**config.mk**
```make
export PLATFORM = asap7
export DESIGN_NAME = uart_tx_ctrl
export DESIGN_NICKNAME = d
export VERILOG_FILES = /design/src/rtl/uart_tx_ctrl.sv
export SDC_FILE = /design/constraint.sdc
export NUM_CORES = 1
export LEC_CHECK = 0
export BUFFER_PORTS_ARGS = -buffer_cell BUFx3_ASAP7_75t_R
export CAP_MARGIN = 5
export CELL_PAD_IN_SITES_DETAIL_PLACEMENT = 1
export CELL_PAD_IN_SITES_GLOBAL_PLACEMENT = 2
export CORE_UTILIZATION = 39
export CORNER = WC
export CTS_CLUSTER_SIZE = 12
export DETAILED_ROUTE_END_ITERATION = 8
export HOLD_SLACK_MARGIN = 12.0
export PLACE_DENSITY = 0.86
export SLEW_MARGIN = 0
export SYNTH_ARGS = -nofsm -noshare
export SYNTH_HDL_FRONTEND = slang
export SYNTH_SLANG_ARGS = --single-unit
```
**constraint.sdc**
```tcl
# times in ps, capacitances in fF
create_clock -name clk -period 479 [get_ports clk]
set_clock_uncertainty 15 [all_clocks]
set_input_delay 71.85 -clock clk [delete_from_list [all_inputs] [get_ports clk]]
set_output_delay 71.85 -clock clk [all_outputs]
set_load 2 [all_outputs]
```
**src/rtl/uart_tx_ctrl.sv**
```systemverilog
// UART transmit sequencer feeding the TX_mux: start, 8 data bits LSB first, parity, stop.
// All mux controls come straight from flops so the serial line never glitches.
module uart_tx_ctrl #(
  parameter int CLKS_PER_BIT = 16,
  parameter bit PARITY_ODD   = 1'b0
) (
  input  logic       clk,
  input  logic       rst_n,
  input  logic       tx_start,
  input  logic [7:0] tx_data,
  output logic       tx_busy,
  output logic       tx_done,
  output logic [1:0] sel,
  output logic       startbit,
  output logic       databit,
  output logic       paritybit,
  output logic       stopbit
);

  localparam int CW = (CLKS_PER_BIT > 1) ? $clog2(CLKS_PER_BIT) : 1;
  localparam logic [CW-1:0] BAUD_TC = CW'(CLKS_PER_BIT - 1);

  typedef enum logic [2:0] {
    S_IDLE   = 3'd0,
    S_START  = 3'd1,
    S_DATA   = 3'd2,
    S_PARITY = 3'd3,
    S_STOP   = 3'd4
  } state_e;

  function automatic logic parity_of(input logic [7:0] d, input logic odd);
    return (^d) ^ odd;
  endfunction

  state_e        state_q, state_d;
  logic [CW-1:0] baud_q, baud_d;
  logic [2:0]    bit_q, bit_d;
  logic [7:0]    shift_q, shift_d;
  logic          par_q, par_d;
  logic [1:0]    sel_q, sel_d;
  logic          busy_q, busy_d;
  logic          done_q, done_d;
  logic          baud_tc_s;

  // Next-state, datapath and registered-output computation
  always_comb begin
    state_d   = state_q;
    baud_d    = baud_q;
    bit_d     = bit_q;
    shift_d   = shift_q;
    par_d     = par_q;
    done_d    = 1'b0;
    baud_tc_s = (baud_q == BAUD_TC);

    case (state_q)
      S_IDLE: begin
        if (tx_start) begin
          shift_d = tx_data;
          par_d   = parity_of(tx_data, PARITY_ODD);
          state_d = S_START;
        end else begin
          state_d = S_IDLE;
        end
      end
      S_START: begin
        if (baud_tc_s) state_d = S_DATA;
        else           state_d = S_START;
      end
      S_DATA: begin
        if (baud_tc_s) begin
          shift_d = {1'b0, shift_q[7:1]};
          bit_d   = bit_q + 3'd1;
          if (bit_q == 3'd7) state_d = S_PARITY;
          else               state_d = S_DATA;
        end else begin
          state_d = S_DATA;
        end
      end
      S_PARITY: begin
        if (baud_tc_s) state_d = S_STOP;
        else           state_d = S_PARITY;
      end
      S_STOP: begin
        if (baud_tc_s) begin
          state_d = S_IDLE;
          done_d  = 1'b1;
        end else begin
          state_d = S_STOP;
        end
      end
      default: begin
        state_d = S_IDLE;
      end
    endcase

    // Baud count restarts on every bit boundary, including bit-to-bit inside DATA
    if (state_q == S_IDLE || baud_tc_s || state_d != state_q) begin
      baud_d = {CW{1'b0}};
    end else begin
      baud_d = baud_q + {{(CW-1){1'b0}}, 1'b1};
    end

    case (state_d)
      S_START:  sel_d = 2'b00;
      S_DATA:   sel_d = 2'b01;
      S_PARITY: sel_d = 2'b10;
      default:  sel_d = 2'b11;
    endcase

    busy_d = (state_d != S_IDLE);
  end

  // State and output registers
  always_ff @(posedge clk or negedge rst_n) begin
    if (!rst_n) begin
      state_q <= S_IDLE;
      baud_q  <= {CW{1'b0}};
      bit_q   <= 3'd0;
      shift_q <= 8'd0;
      par_q   <= 1'b0;
      sel_q   <= 2'b11;
      busy_q  <= 1'b0;
      done_q  <= 1'b0;
    end else begin
      state_q <= state_d;
      baud_q  <= baud_d;
      bit_q   <= bit_d;
      shift_q <= shift_d;
      par_q   <= par_d;
      sel_q   <= sel_d;
      busy_q  <= busy_d;
      done_q  <= done_d;
    end
  end

  assign tx_busy   = busy_q;
  assign tx_done   = done_q;
  assign sel       = sel_q;
  assign startbit  = 1'b0;
  assign databit   = shift_q[0];
  assign paritybit = par_q;
  assign stopbit   = 1'b1;

endmodule

```
# Word-level counts from Yosys, hierarchy flattened
# Index checks and enable logic that the tools add are counted.
# op_classes
shifts,0
order_cmp,0
reduce_logical,9
n_eq_ne,12
add_sub_neg,2
muxes,14
multipliers,0
n_div,0
bitwise,0
# op_table
cell,count
2-to-1 mux 8 bit,2
one-hot mux 8 bit (2 select lines),1
one-hot mux 3 bit (5 select lines),1
"== test 3 x 2 -> 1 bit, second input constant",4
2-to-1 mux 3 bit,3
XOR reduction 8 bit,1
"== test 3 x 1 -> 1 bit, second input constant",2
"== test 3 bit, second input constant",2
one-hot mux 2 bit (3 select lines),1
"adder 4 x 1 -> 4 bit, second input constant",1
"== test 4 bit, second input constant",1
2-to-1 mux 1 bit,4
2-to-1 mux 4 bit,1
"!= test 2 bit, second input constant",2
AND reduction 2 bit,2
"adder 3 x 1 -> 3 bit, second input constant",1
logical NOT 3 bit,1
!= test 3 bit,1
AND reduction 3 bit,1
nonzero test 3 bit,1
logical OR 1 bit,2
2-to-1 mux 2 bit,1
nonzero test 2 bit,1
# totals
inputBits,11
romBits,0
latchBits,0
word_cells,45
mem_bits_rw,0
regBits,23
out_inout_bits,8
mem_count,0

# Longest topological paths before layout
# Gate-level depths: netlist of the first run.
# logic_depth
word_depth,7
depth_mapped,5
mapped_depth_nobuf,4

# Worst setup path after synthesis of the first run
# Ideal clock, no wire load.
# synth_path
path_type,reg-to-reg
start,register baud_q[0]
end,register state_q[0]
path_slack_ps,47.2
t_required_ps,428.6
synth_period_minus_slack_ps,431.8
arrival_ps,381.4
n_path_buf,0
path_stages_with_launch,5
setup_ps,35.4
cell_sequence,DFFASRHQNx1 > OR4x2 > OR4x2 > NOR3x1 > AO221x2
# synth_via
elab_chain_len,3
elab_cells_between_ends,5
cone_classes,1 x eq/ne; 4 x mux
# synth_rtl
item,line_no,text
"start, declared",36,"logic [CW-1:0] baud_q, baud_d;"
"start signal, assigned",117,baud_q <= {CW{1'b0}};
"start signal, assigned",126,baud_q <= baud_d;
== test 4 bit *,53,baud_tc_s = (baud_q == BAUD_TC);
"2-to-1 mux 3 bit, or another cell as far along",80,if (baud_tc_s) state_d = S_STOP;
one-hot mux 3 bit (5 select lines) *,55,case (state_q)
via state_d[0],35,"state_e state_q, state_d;"
"end signal, assigned",125,state_q <= state_d;
"end, declared",35,
# Mark *: on every way through the listed nets, which the timed path passes. The rest lies on a longest branch.
# A chain may end at the register's enable or synchronous reset.

# Final worst setup path of the first run
# layout_path
start,register baud_q[3]
end,register state_q[0]
# The elaborated chain is that of the path after synthesis.

==> metrics.txt, run 1 <==
level count of the clock H-tree 1; max frequency 2310 MHz; io pins 19; crit-path max cell delay 122 ps; RSZ-0062 raised after global routing no; final period utilization 90.5%; sw frac 32.0%; worst-skew pair later-pin latency 71 ps; Gate power share 41.9%; Crit Path Class flop to flop; reg2reg setup slack 46 ps; Layout Utilization 50.5%; ys async rst share 100%; Internal 0.118 mW; DR vias 1104; final hold violations 0; synth unique cells 25; worst min path class input port to flop; register share of total power 43.8%; Die ar. 74.4 um^2; CP Buf/Inv Count 0; share of layout cells above drive strength 1 40.3%; post-synthesis cell count 108; Max clock buf depth 2; leakage power 196 nW; Slew @ Worst Pin 141 ps; M3 wire len 157 um; Die H 8.62 um; first-pass GRT wire length 498 um; setup tns final 0 ps; most used cell, CP OR4x2; Tmin final 433 ps; worst hold path endpoint sel[1]; largest net degree at the start of global routing 22; nets 166; Worst slew margin 56.0%; critical path's top delay family simple AND/OR/NAND/NOR gates; hold path startpoint tx_start; WL M2 103 um; Die W 8.62 um; clk root buf BUFx2; initial drt markers 27; CP max FO 4; vias in the first global route 1069; status completed; Cell Area, Synth 17.1 um^2; WL/cell 1.49 um; Synth Register Bits 23; R2R depth 4; GRT Util Overall 5.26%; Worst setup EP type flop; Max IR drop VDD 1630 uV; clock share of power 14.3%; Congestion Overflow GR 0; switching pwr 0.0559 mW; WHS Path Cells 3; adder-cell share of the synthesized area 0%; M4 routed WL 23 um; RD Place Congestion 0.488; Critical Path RT 509 ps; ANT cells 0; MaxCap Viol Count 0; Setup Buffers After CTS 0; P&R area growth vs syn 26.0%; DR DRC count 0; max-slew violations 0; final hold slack 18.2 ps; YS warnings 1; antenna-violating nets left 0; initial core utilization 40.1%; drt pass-1 iters 4; simple-gate share of the synthesized area 16.8%; Crit. path cell count 4; Final HPWL DP 231 um; cts hold-fix bufs 5; CTS tree built; # clock sinks 23; CP arrival 463 ps; final WL 301 um; Power per Cell Area 8090 nW/um^2; crit start category flop; CTS clk-pin slew, worst paths 60 ps; Slowest-stage cell, CP DFFASRHQNx1; num rows 24; ys flop type DFFASRHQNx1; # port buffers 16; Seq/Total Area, Yosys 50.9%; core region area 42.7 um^2; vias per inst 5.47; syn avg cell area 0.158 um^2; CTS buffer count 3; largest family of logic cells by synthesized area simple AND/OR/NAND/NOR gates; critical-path cell list OR4x2, OR4x2, NOR3x1, AO221x2; final setup fails 0; Reg2Reg Capture Point state_q[0]; post-cts resize count 0; XOR/XNOR Fraction of Synth Area 11.2%; RR Startpoint baud_q[3]; post-synthesis compound-gate area fraction 13.8%
==> area by class of cell <==
class / instances / area, um^2
clock buffers: 4 / 0.423
fillers: 279 / 21.1
inverters: 18 / 0.787
multi-input cells: 60 / 7.16
flip-flops and latches: 23 / 8.72
well taps: 48 / 1.40
tie cells: 25 / 1.09
repair buffers: 24 / 1.98
==> logic make-up after synthesis <==
| logic type | Yosys count |
|---|---|
| other cells | 2 |
| flops | 23 |
| simple gates | 30 |
| buf+inv | 23 |
| compound gates | 18 |
| xor+xnor | 12 |
==> synth_stat cells (2+ instances only) <==
master       count  area share (%)
NOR2x1           4             2.0
DFFASRHQNx1     23              51
XNOR2x2          9             8.4
AND2x2          12             6.1
OA21x2           4             2.4
OAI21x1          2             1.4
AND3x1           3             1.5
OR4x2            3             2.0
NAND2x1          2             1.0
XOR2x2           3             2.8
AND4x1           2             1.2
BUFx2            5             2.1
AO221x1          7             6.0
INVx1           18             4.6
==> routing by layer <==
metal / part of all wire, % / global-route usage (%)
M7: 0 / 0
M6: 0 / 0
M5: 5.3 / 2.51
M4: 7.6 / 1.31
M3: 52 / 11.1
M2: 34 / 10.7
==> flip-flops by register name, summed over array words and instances (netlist names) <==
register,cells
baud_q,4
bit_q,3
paritybit,1
sel,2
shift_q,8
state_q,3
tx_busy,1
tx_done,1
==> cells in the final DEF (no fill, tap or decap) <==
master / n
AND3x1: 3
AO32x1: 1
AO22x1: 1
AOI221x1: 1
AND2x2: 12
NOR3x1: 1
DFFASRHQNx1: 23
XNOR2x2: 9
NAND2x1: 2
TIEHIx1: 24
AND2x4: 1
INVx1: 18
AO21x1: 1
BUFx3: 16
TIELOx1: 1
OA21x2: 4
AO221x2: 1
XOR2x2: 3
AO221x1: 7
BUFx2: 11
BUFx10: 1
OR2x2: 1
OR4x2: 3
OAI21x1: 2
NOR2x1: 4
OR3x1: 1
AND4x1: 2
==> worst reg2reg max path: stages (launching register included) <==
cell and delay, ps:
DFFASRHQNx1 122, OR4x2 79, OR4x2 87, NOR3x1 45, AO221x2 59
==> how the worst max path moves through the flow <==
stage | start | end
2_1_floorplan | baud_q[0] | state_q[0]
3_3_place_gp | baud_q[1] | state_q[0]
3_5_place_dp | baud_q[1] | state_q[0]
4_1_cts | baud_q[3] | state_q[0]
5_1_grt | baud_q[3] | state_q[0]
6_report | baud_q[3] | state_q[0]
==> power by group through the flow <==
stage	Clock [mW]	Combinational [mW]	Sequential, mW
2_1_floorplan	0	0.0566	0.0770
3_3_place_gp	0	0.0712	0.0773
3_5_place_dp	0	0.0721	0.0780
4_1_cts	0.0256	0.0734	0.0766
5_1_grt	0.0267	0.0771	0.0776
6_report	0.0249	0.0731	0.0765
==> through the flow <==
| step | power [mW] | setup slack (ps) | area (um^2) | cells |
|---|---|---|---|---|
| 2_1_floorplan | 0.134 | 47.2 | 18.1 | 131 |
| 3_3_place_gp | 0.148 | 64.6 | 20.8 | 193 |
| 3_5_place_dp | 0.150 | 56.3 | 20.8 | 193 |
| 4_1_cts | 0.176 | 46.4 | 21.6 | 202 |
| 5_1_grt | 0.181 | 32.0 | 21.6 | 202 |
| 6_report | 0.174 | 45.5 | 21.6 | 202 |
No activity file was read; power rests on OpenSTA's default activity.
==> run 2, diff against run 1 <==
CORE_UTILIZATION = 35   (was 39)
GPL_TIMING_DRIVEN = 1   (was unset)
PLACE_DENSITY = 0.82   (was 0.86)
clock period = 375 ps   (was 479 ps; I/O delays follow)
==> metrics.txt, run 2 (same netlist as run 1, synthesis figures left out) <==
Die W 8.99 um; crit path from baud_q[3]; Crit Path Class flop to flop; crit start category flop; clk root buf BUFx2; RSZ-0062 raised after global routing yes; initial drt markers 21; final period utilization 104%; Cell Count Post-Placement 204; commonest non-fill, non-tap cell in the layout TIEHIx1; Reg2Reg Capture Point state_q[0]; CP arrival 429 ps; ANT cells 0; Final HPWL DP 243 um; M4 routed WL 22 um; Worst slew margin 50.6%; GRT Util Overall 5.08%; number of fillers in the final layout 319; status finished with violations; CTS tree built; nets 178; max frequency 2560 MHz; Die ar. 80.9 um^2; largest registers shift_q (8), baud_q (4); final hold violations 0; # port buffers 16; most frequent cells in the layout TIEHIx1, DFFASRHQNx1, BUFx2, BUFx3, INVx1; num rows 25; worst-skew pair later-pin latency 72 ps; R2R depth 4; # clock sinks 23; worst min path class input port to flop; leakage power 219 nW; WHS Path Cells 3; fin cells 216; DR DRC count 0; hold path startpoint tx_data[7]; final setup fails 14; first-pass GRT wire length 512 um; P&R area growth vs syn 33.0%; Tmin final 391 ps; initial core utilization 36.4%; setup tns final -138 ps; MaxCap Viol Count 0; worst hold path endpoint shift_q[7]; drt pass-1 iters 4; WL/cell 1.42 um; RR Startpoint baud_q[3]; Critical Path RT 413 ps; largest net degree at the start of global routing 24; final WL 306 um; vias per inst 5.31; io pins 19; Reg with most FFs shift_q; Worst setup EP type flop; CTS clk-pin slew, worst paths 61 ps; max reg flops 8; Tot Pwr 0.238 mW; Slew @ Worst Pin 158 ps; vias in the first global route 1135; Max clock buf depth 2; CTS buffer count 3; M3 wire len 154 um; CP max FO 4; Power per Cell Area 10500 nW/um^2; failing checks negative setup slack; reg2reg setup slack -16 ps; WL M2 113 um; Congestion Overflow GR 0; core region area 47.0 um^2; DR vias 1146; antenna-violating nets left 0; Die H 8.99 um; max-slew violations 0; level count of the clock H-tree 1; Max IR drop VDD 2290 uV; share of layout cells above drive strength 1 46.4%; RD Place Congestion 0.498; Setup WS post-layout -15.9 ps
==> run 2: cell types whose count changed in the layout (fill, tap and decap cells not counted), sizes merged <==
cell / change
BUF: +12
==> run 2: how the worst max path moves through the flow <==
stage / end / slack (ps) / cells after the start
finish: state_q[0] / -16 / 4
global route: state_q[0] / -22 / 4
CTS: state_q[0] / -14 / 4
detailed placement: state_q[0] / -12 / 4
global placement: state_q[0] / -6 / 4
floorplan: state_q[0] / -42 / 4
==> run 2: worst max-delay path, stage by stage (launching register included) <==
cell	delay, ps
DFFASRHQNx1	109
OR4x2	80
OR4x2	88
NOR3x2	32
AO221x2	47
==> run 2: cell type report <==
cell class | instances | area (um^2) | area share, %
Clock buffer | 4 | 0.423 | 1.86
Inverter | 18 | 0.787 | 3.46
Multi-Input combinational cell | 60 | 7.32 | 32.1
Sequential cell | 23 | 8.72 | 38.3
Tap cell | 50 | 1.46 | 6.40
Tie cell | 25 | 1.09 | 4.80
Timing Repair Buffer | 36 | 2.97 | 13.1
==> run 2: routing by layer <==
metal / track usage [%] / part of all wire, % / vias to the layer above
M5: 2.09 / 5.2 / 0
M3: 10.8 / 50 / 62
M1: - / - / 442
M7: 0 / 0 / -
M2: 10.5 / 37 / 624
M4: 1.31 / 7.2 / 18
M6: 0 / 0 / 0
==> run 2: power breakdown <==
| group | total [mW] | switching [mW] | internal [mW] |
|---|---|---|---|
| Combinational | 0.112 | 0.0475 | 0.0644 |
| Sequential | 0.0944 | 0.0113 | 0.0831 |
| Clock | 0.0320 | 0.0168 | 0.0152 |
==> run 2: per-stage QoR <==
| stage | util (%) | area [um^2] | hold WS, ps | setup slack [ps] |
|---|---|---|---|---|
| global route | 48.4 | 22.8 | 15.4 | -21.6 |
| floorplan | - | 18.3 | -1.59 | -42.4 |
| finish | 48.4 | 22.8 | 19.8 | -15.9 |
| CTS | 47.9 | 22.5 | 17.4 | -14.0 |
| global placement | 46.1 | 21.7 | 60.0 | -5.62 |
| detailed placement | 46.1 | 21.7 | 59.9 | -11.6 |
==> run 2: what timing repair did <==
action | CTS | global route
gates cloned | 0 | 0
setup endpoints to repair | 13 | 14
resized for setup | 3 | 1
setup buffers | 1 | 3
pin swaps | 0 | 3
endpoints found under the hold margin | 25 | 0
hold buffers | 4 | 0
==> run 3, diff against run 2 <==
PLACE_DENSITY = unset   (was 0.82)
PLACE_DENSITY_LB_ADDON = 0.1   (was unset)
==> metrics.txt, run 3 (same netlist as run 1, synthesis figures left out) <==
WL/cell 1.46 um; R2R depth 4; WL M2 126 um; Crit Path Class flop to flop; io pins 19; CTS clk-pin slew, worst paths 57 ps; reg2reg setup slack -17 ps; Die W 8.99 um; Max IR drop VDD 1700 uV; RR Startpoint baud_q[1]; clk root buf BUFx2; commonest non-fill, non-tap cell in the layout TIEHIx1; most frequent cells in the layout TIEHIx1, DFFASRHQNx1, BUFx3; max reg flops 8; # clock sinks 23; DR DRC count 0; crit path from baud_q[1]; final hold slack 20.9 ps; vias in the first global route 1156; share of layout cells above drive strength 1 46.0%; Reg with most FFs shift_q; GRT Util Overall 5.08%; CP max FO 4; ANT cells 0; Reg2Reg Capture Point state_q[0]; final setup fails 12; failing checks negative setup slack; RD Place Congestion 0.517; Max clock buf depth 2; level count of the clock H-tree 1; worst min path class input port to flop; end of the critical path state_q[0]; worst-skew pair later-pin latency 70 ps; CP arrival 422 ps; Worst setup EP type flop; crit start category flop; CTS tree built; nets 175; final hold violations 0; antenna-violating nets left 0; largest net degree at the start of global routing 24; MaxCap Viol Count 0; # port buffers 16; largest registers shift_q (8), baud_q (4); Tmin final 392 ps; fin cells 213; Slew @ Worst Pin 159 ps; status finished with violations; Power per Cell Area 10100 nW/um^2; Final HPWL DP 248 um; max frequency 2550 MHz; max-slew violations 0; Worst slew margin 50.4%; M4 routed WL 14 um; Cell Count Post-Placement 203; Die ar. 80.9 um^2; setup tns final -106 ps; uppermost layer routed M5; initial core utilization 36.4%; P&R area growth vs syn 31.1%; Congestion Overflow GR 0; num rows 25; leakage power 212 nW; Critical Path RT 404 ps; first-pass GRT wire length 510 um; core region area 47.0 um^2; Setup WS post-layout -17.4 ps; Layout Utilization 47.7%; final period utilization 105%; Die H 8.99 um; initial drt markers 5; M3 wire len 155 um; RSZ-0062 raised after global routing yes; drt pass-1 iters 3; DR vias 1119; vias per inst 5.25; final WL 311 um; CTS buffer count 3
run 3: cell count changes in the layout (fill, tap and decap cells not counted):
| cell | delta |
|---|---|
| BUFx2 | -3 |
| BUFx3 | +2 |
| BUFx10 | -1 |
| BUFx6f | -1 |
| NOR2x1 | -1 |
| NOR2x2 | +1 |
run 3: through the flow:
step | power, mW | cell area, um^2 | setup slack (ps)
3_5_place_dp | 0.201 | 21.6 | -9.54
2_1_floorplan | 0.171 | 18.3 | -42.4
6_report | 0.228 | 22.4 | -17.4
5_1_grt | 0.237 | 22.4 | -26.0
4_1_cts | 0.227 | 22.3 | -18.2
3_3_place_gp | 0.199 | 21.6 | -5.84
run 3: layer usage:
metal	vias up	track usage, %
M5	0	2.03
M6	0	0
M4	16	1.36
M2	631	11.1
M7	-	0
M3	36	10.3
M1	436	-
run 3: how the worst min path moves through the flow:
stage,depth (start not counted),end,slack [ps],from
6_report,3,shift_q[7],21,tx_data[7]
5_1_grt,3,shift_q[7],18,tx_data[7]
4_1_cts,3,shift_q[7],19,tx_data[7]
3_5_place_dp,1,baud_q[2],60,rst_n
3_3_place_gp,1,baud_q[1],59,rst_n
2_1_floorplan,0,sel[0],-2,rst_n
run 3: final cells by class:
| type | instances | area (um^2) |
|---|---|---|
| clock buffer | 4 | 0.292 |
| fill | 318 | 24.6 |
| inverter | 18 | 0.787 |
| multi-input combinational | 60 | 7.38 |
| sequential | 23 | 8.72 |
| tap | 50 | 1.46 |
| tie | 25 | 1.09 |
| timing repair buffer | 33 | 2.71 |
run 3: repair_timing:
action                     4_1_cts  5_1_grt
setup endpoints to repair       13       15
hold buffers                     4        0
setup buffers                    0        2
resized for setup                3        0
pin swaps                        1        0
hold endpoints to repair        25        0
run 3: where the power goes:
part | internal (mW) | leakage (nW) | switching (mW) | total (mW)
clock | 0.00848 | 3.77 | 0.0159 | 0.0244
sequential | 0.0831 | 51.8 | 0.0125 | 0.0957
combinational | 0.0619 | 156 | 0.0455 | 0.108
total | 0.154 | 212 | 0.0740 | 0.228
run 3: worst max-delay path: stages (launching register included):
cell and delay (ps):
DFFASRHQNx1 109, OR4x2 78, OR4x2 89, NOR3x2 30, AO221x2 46
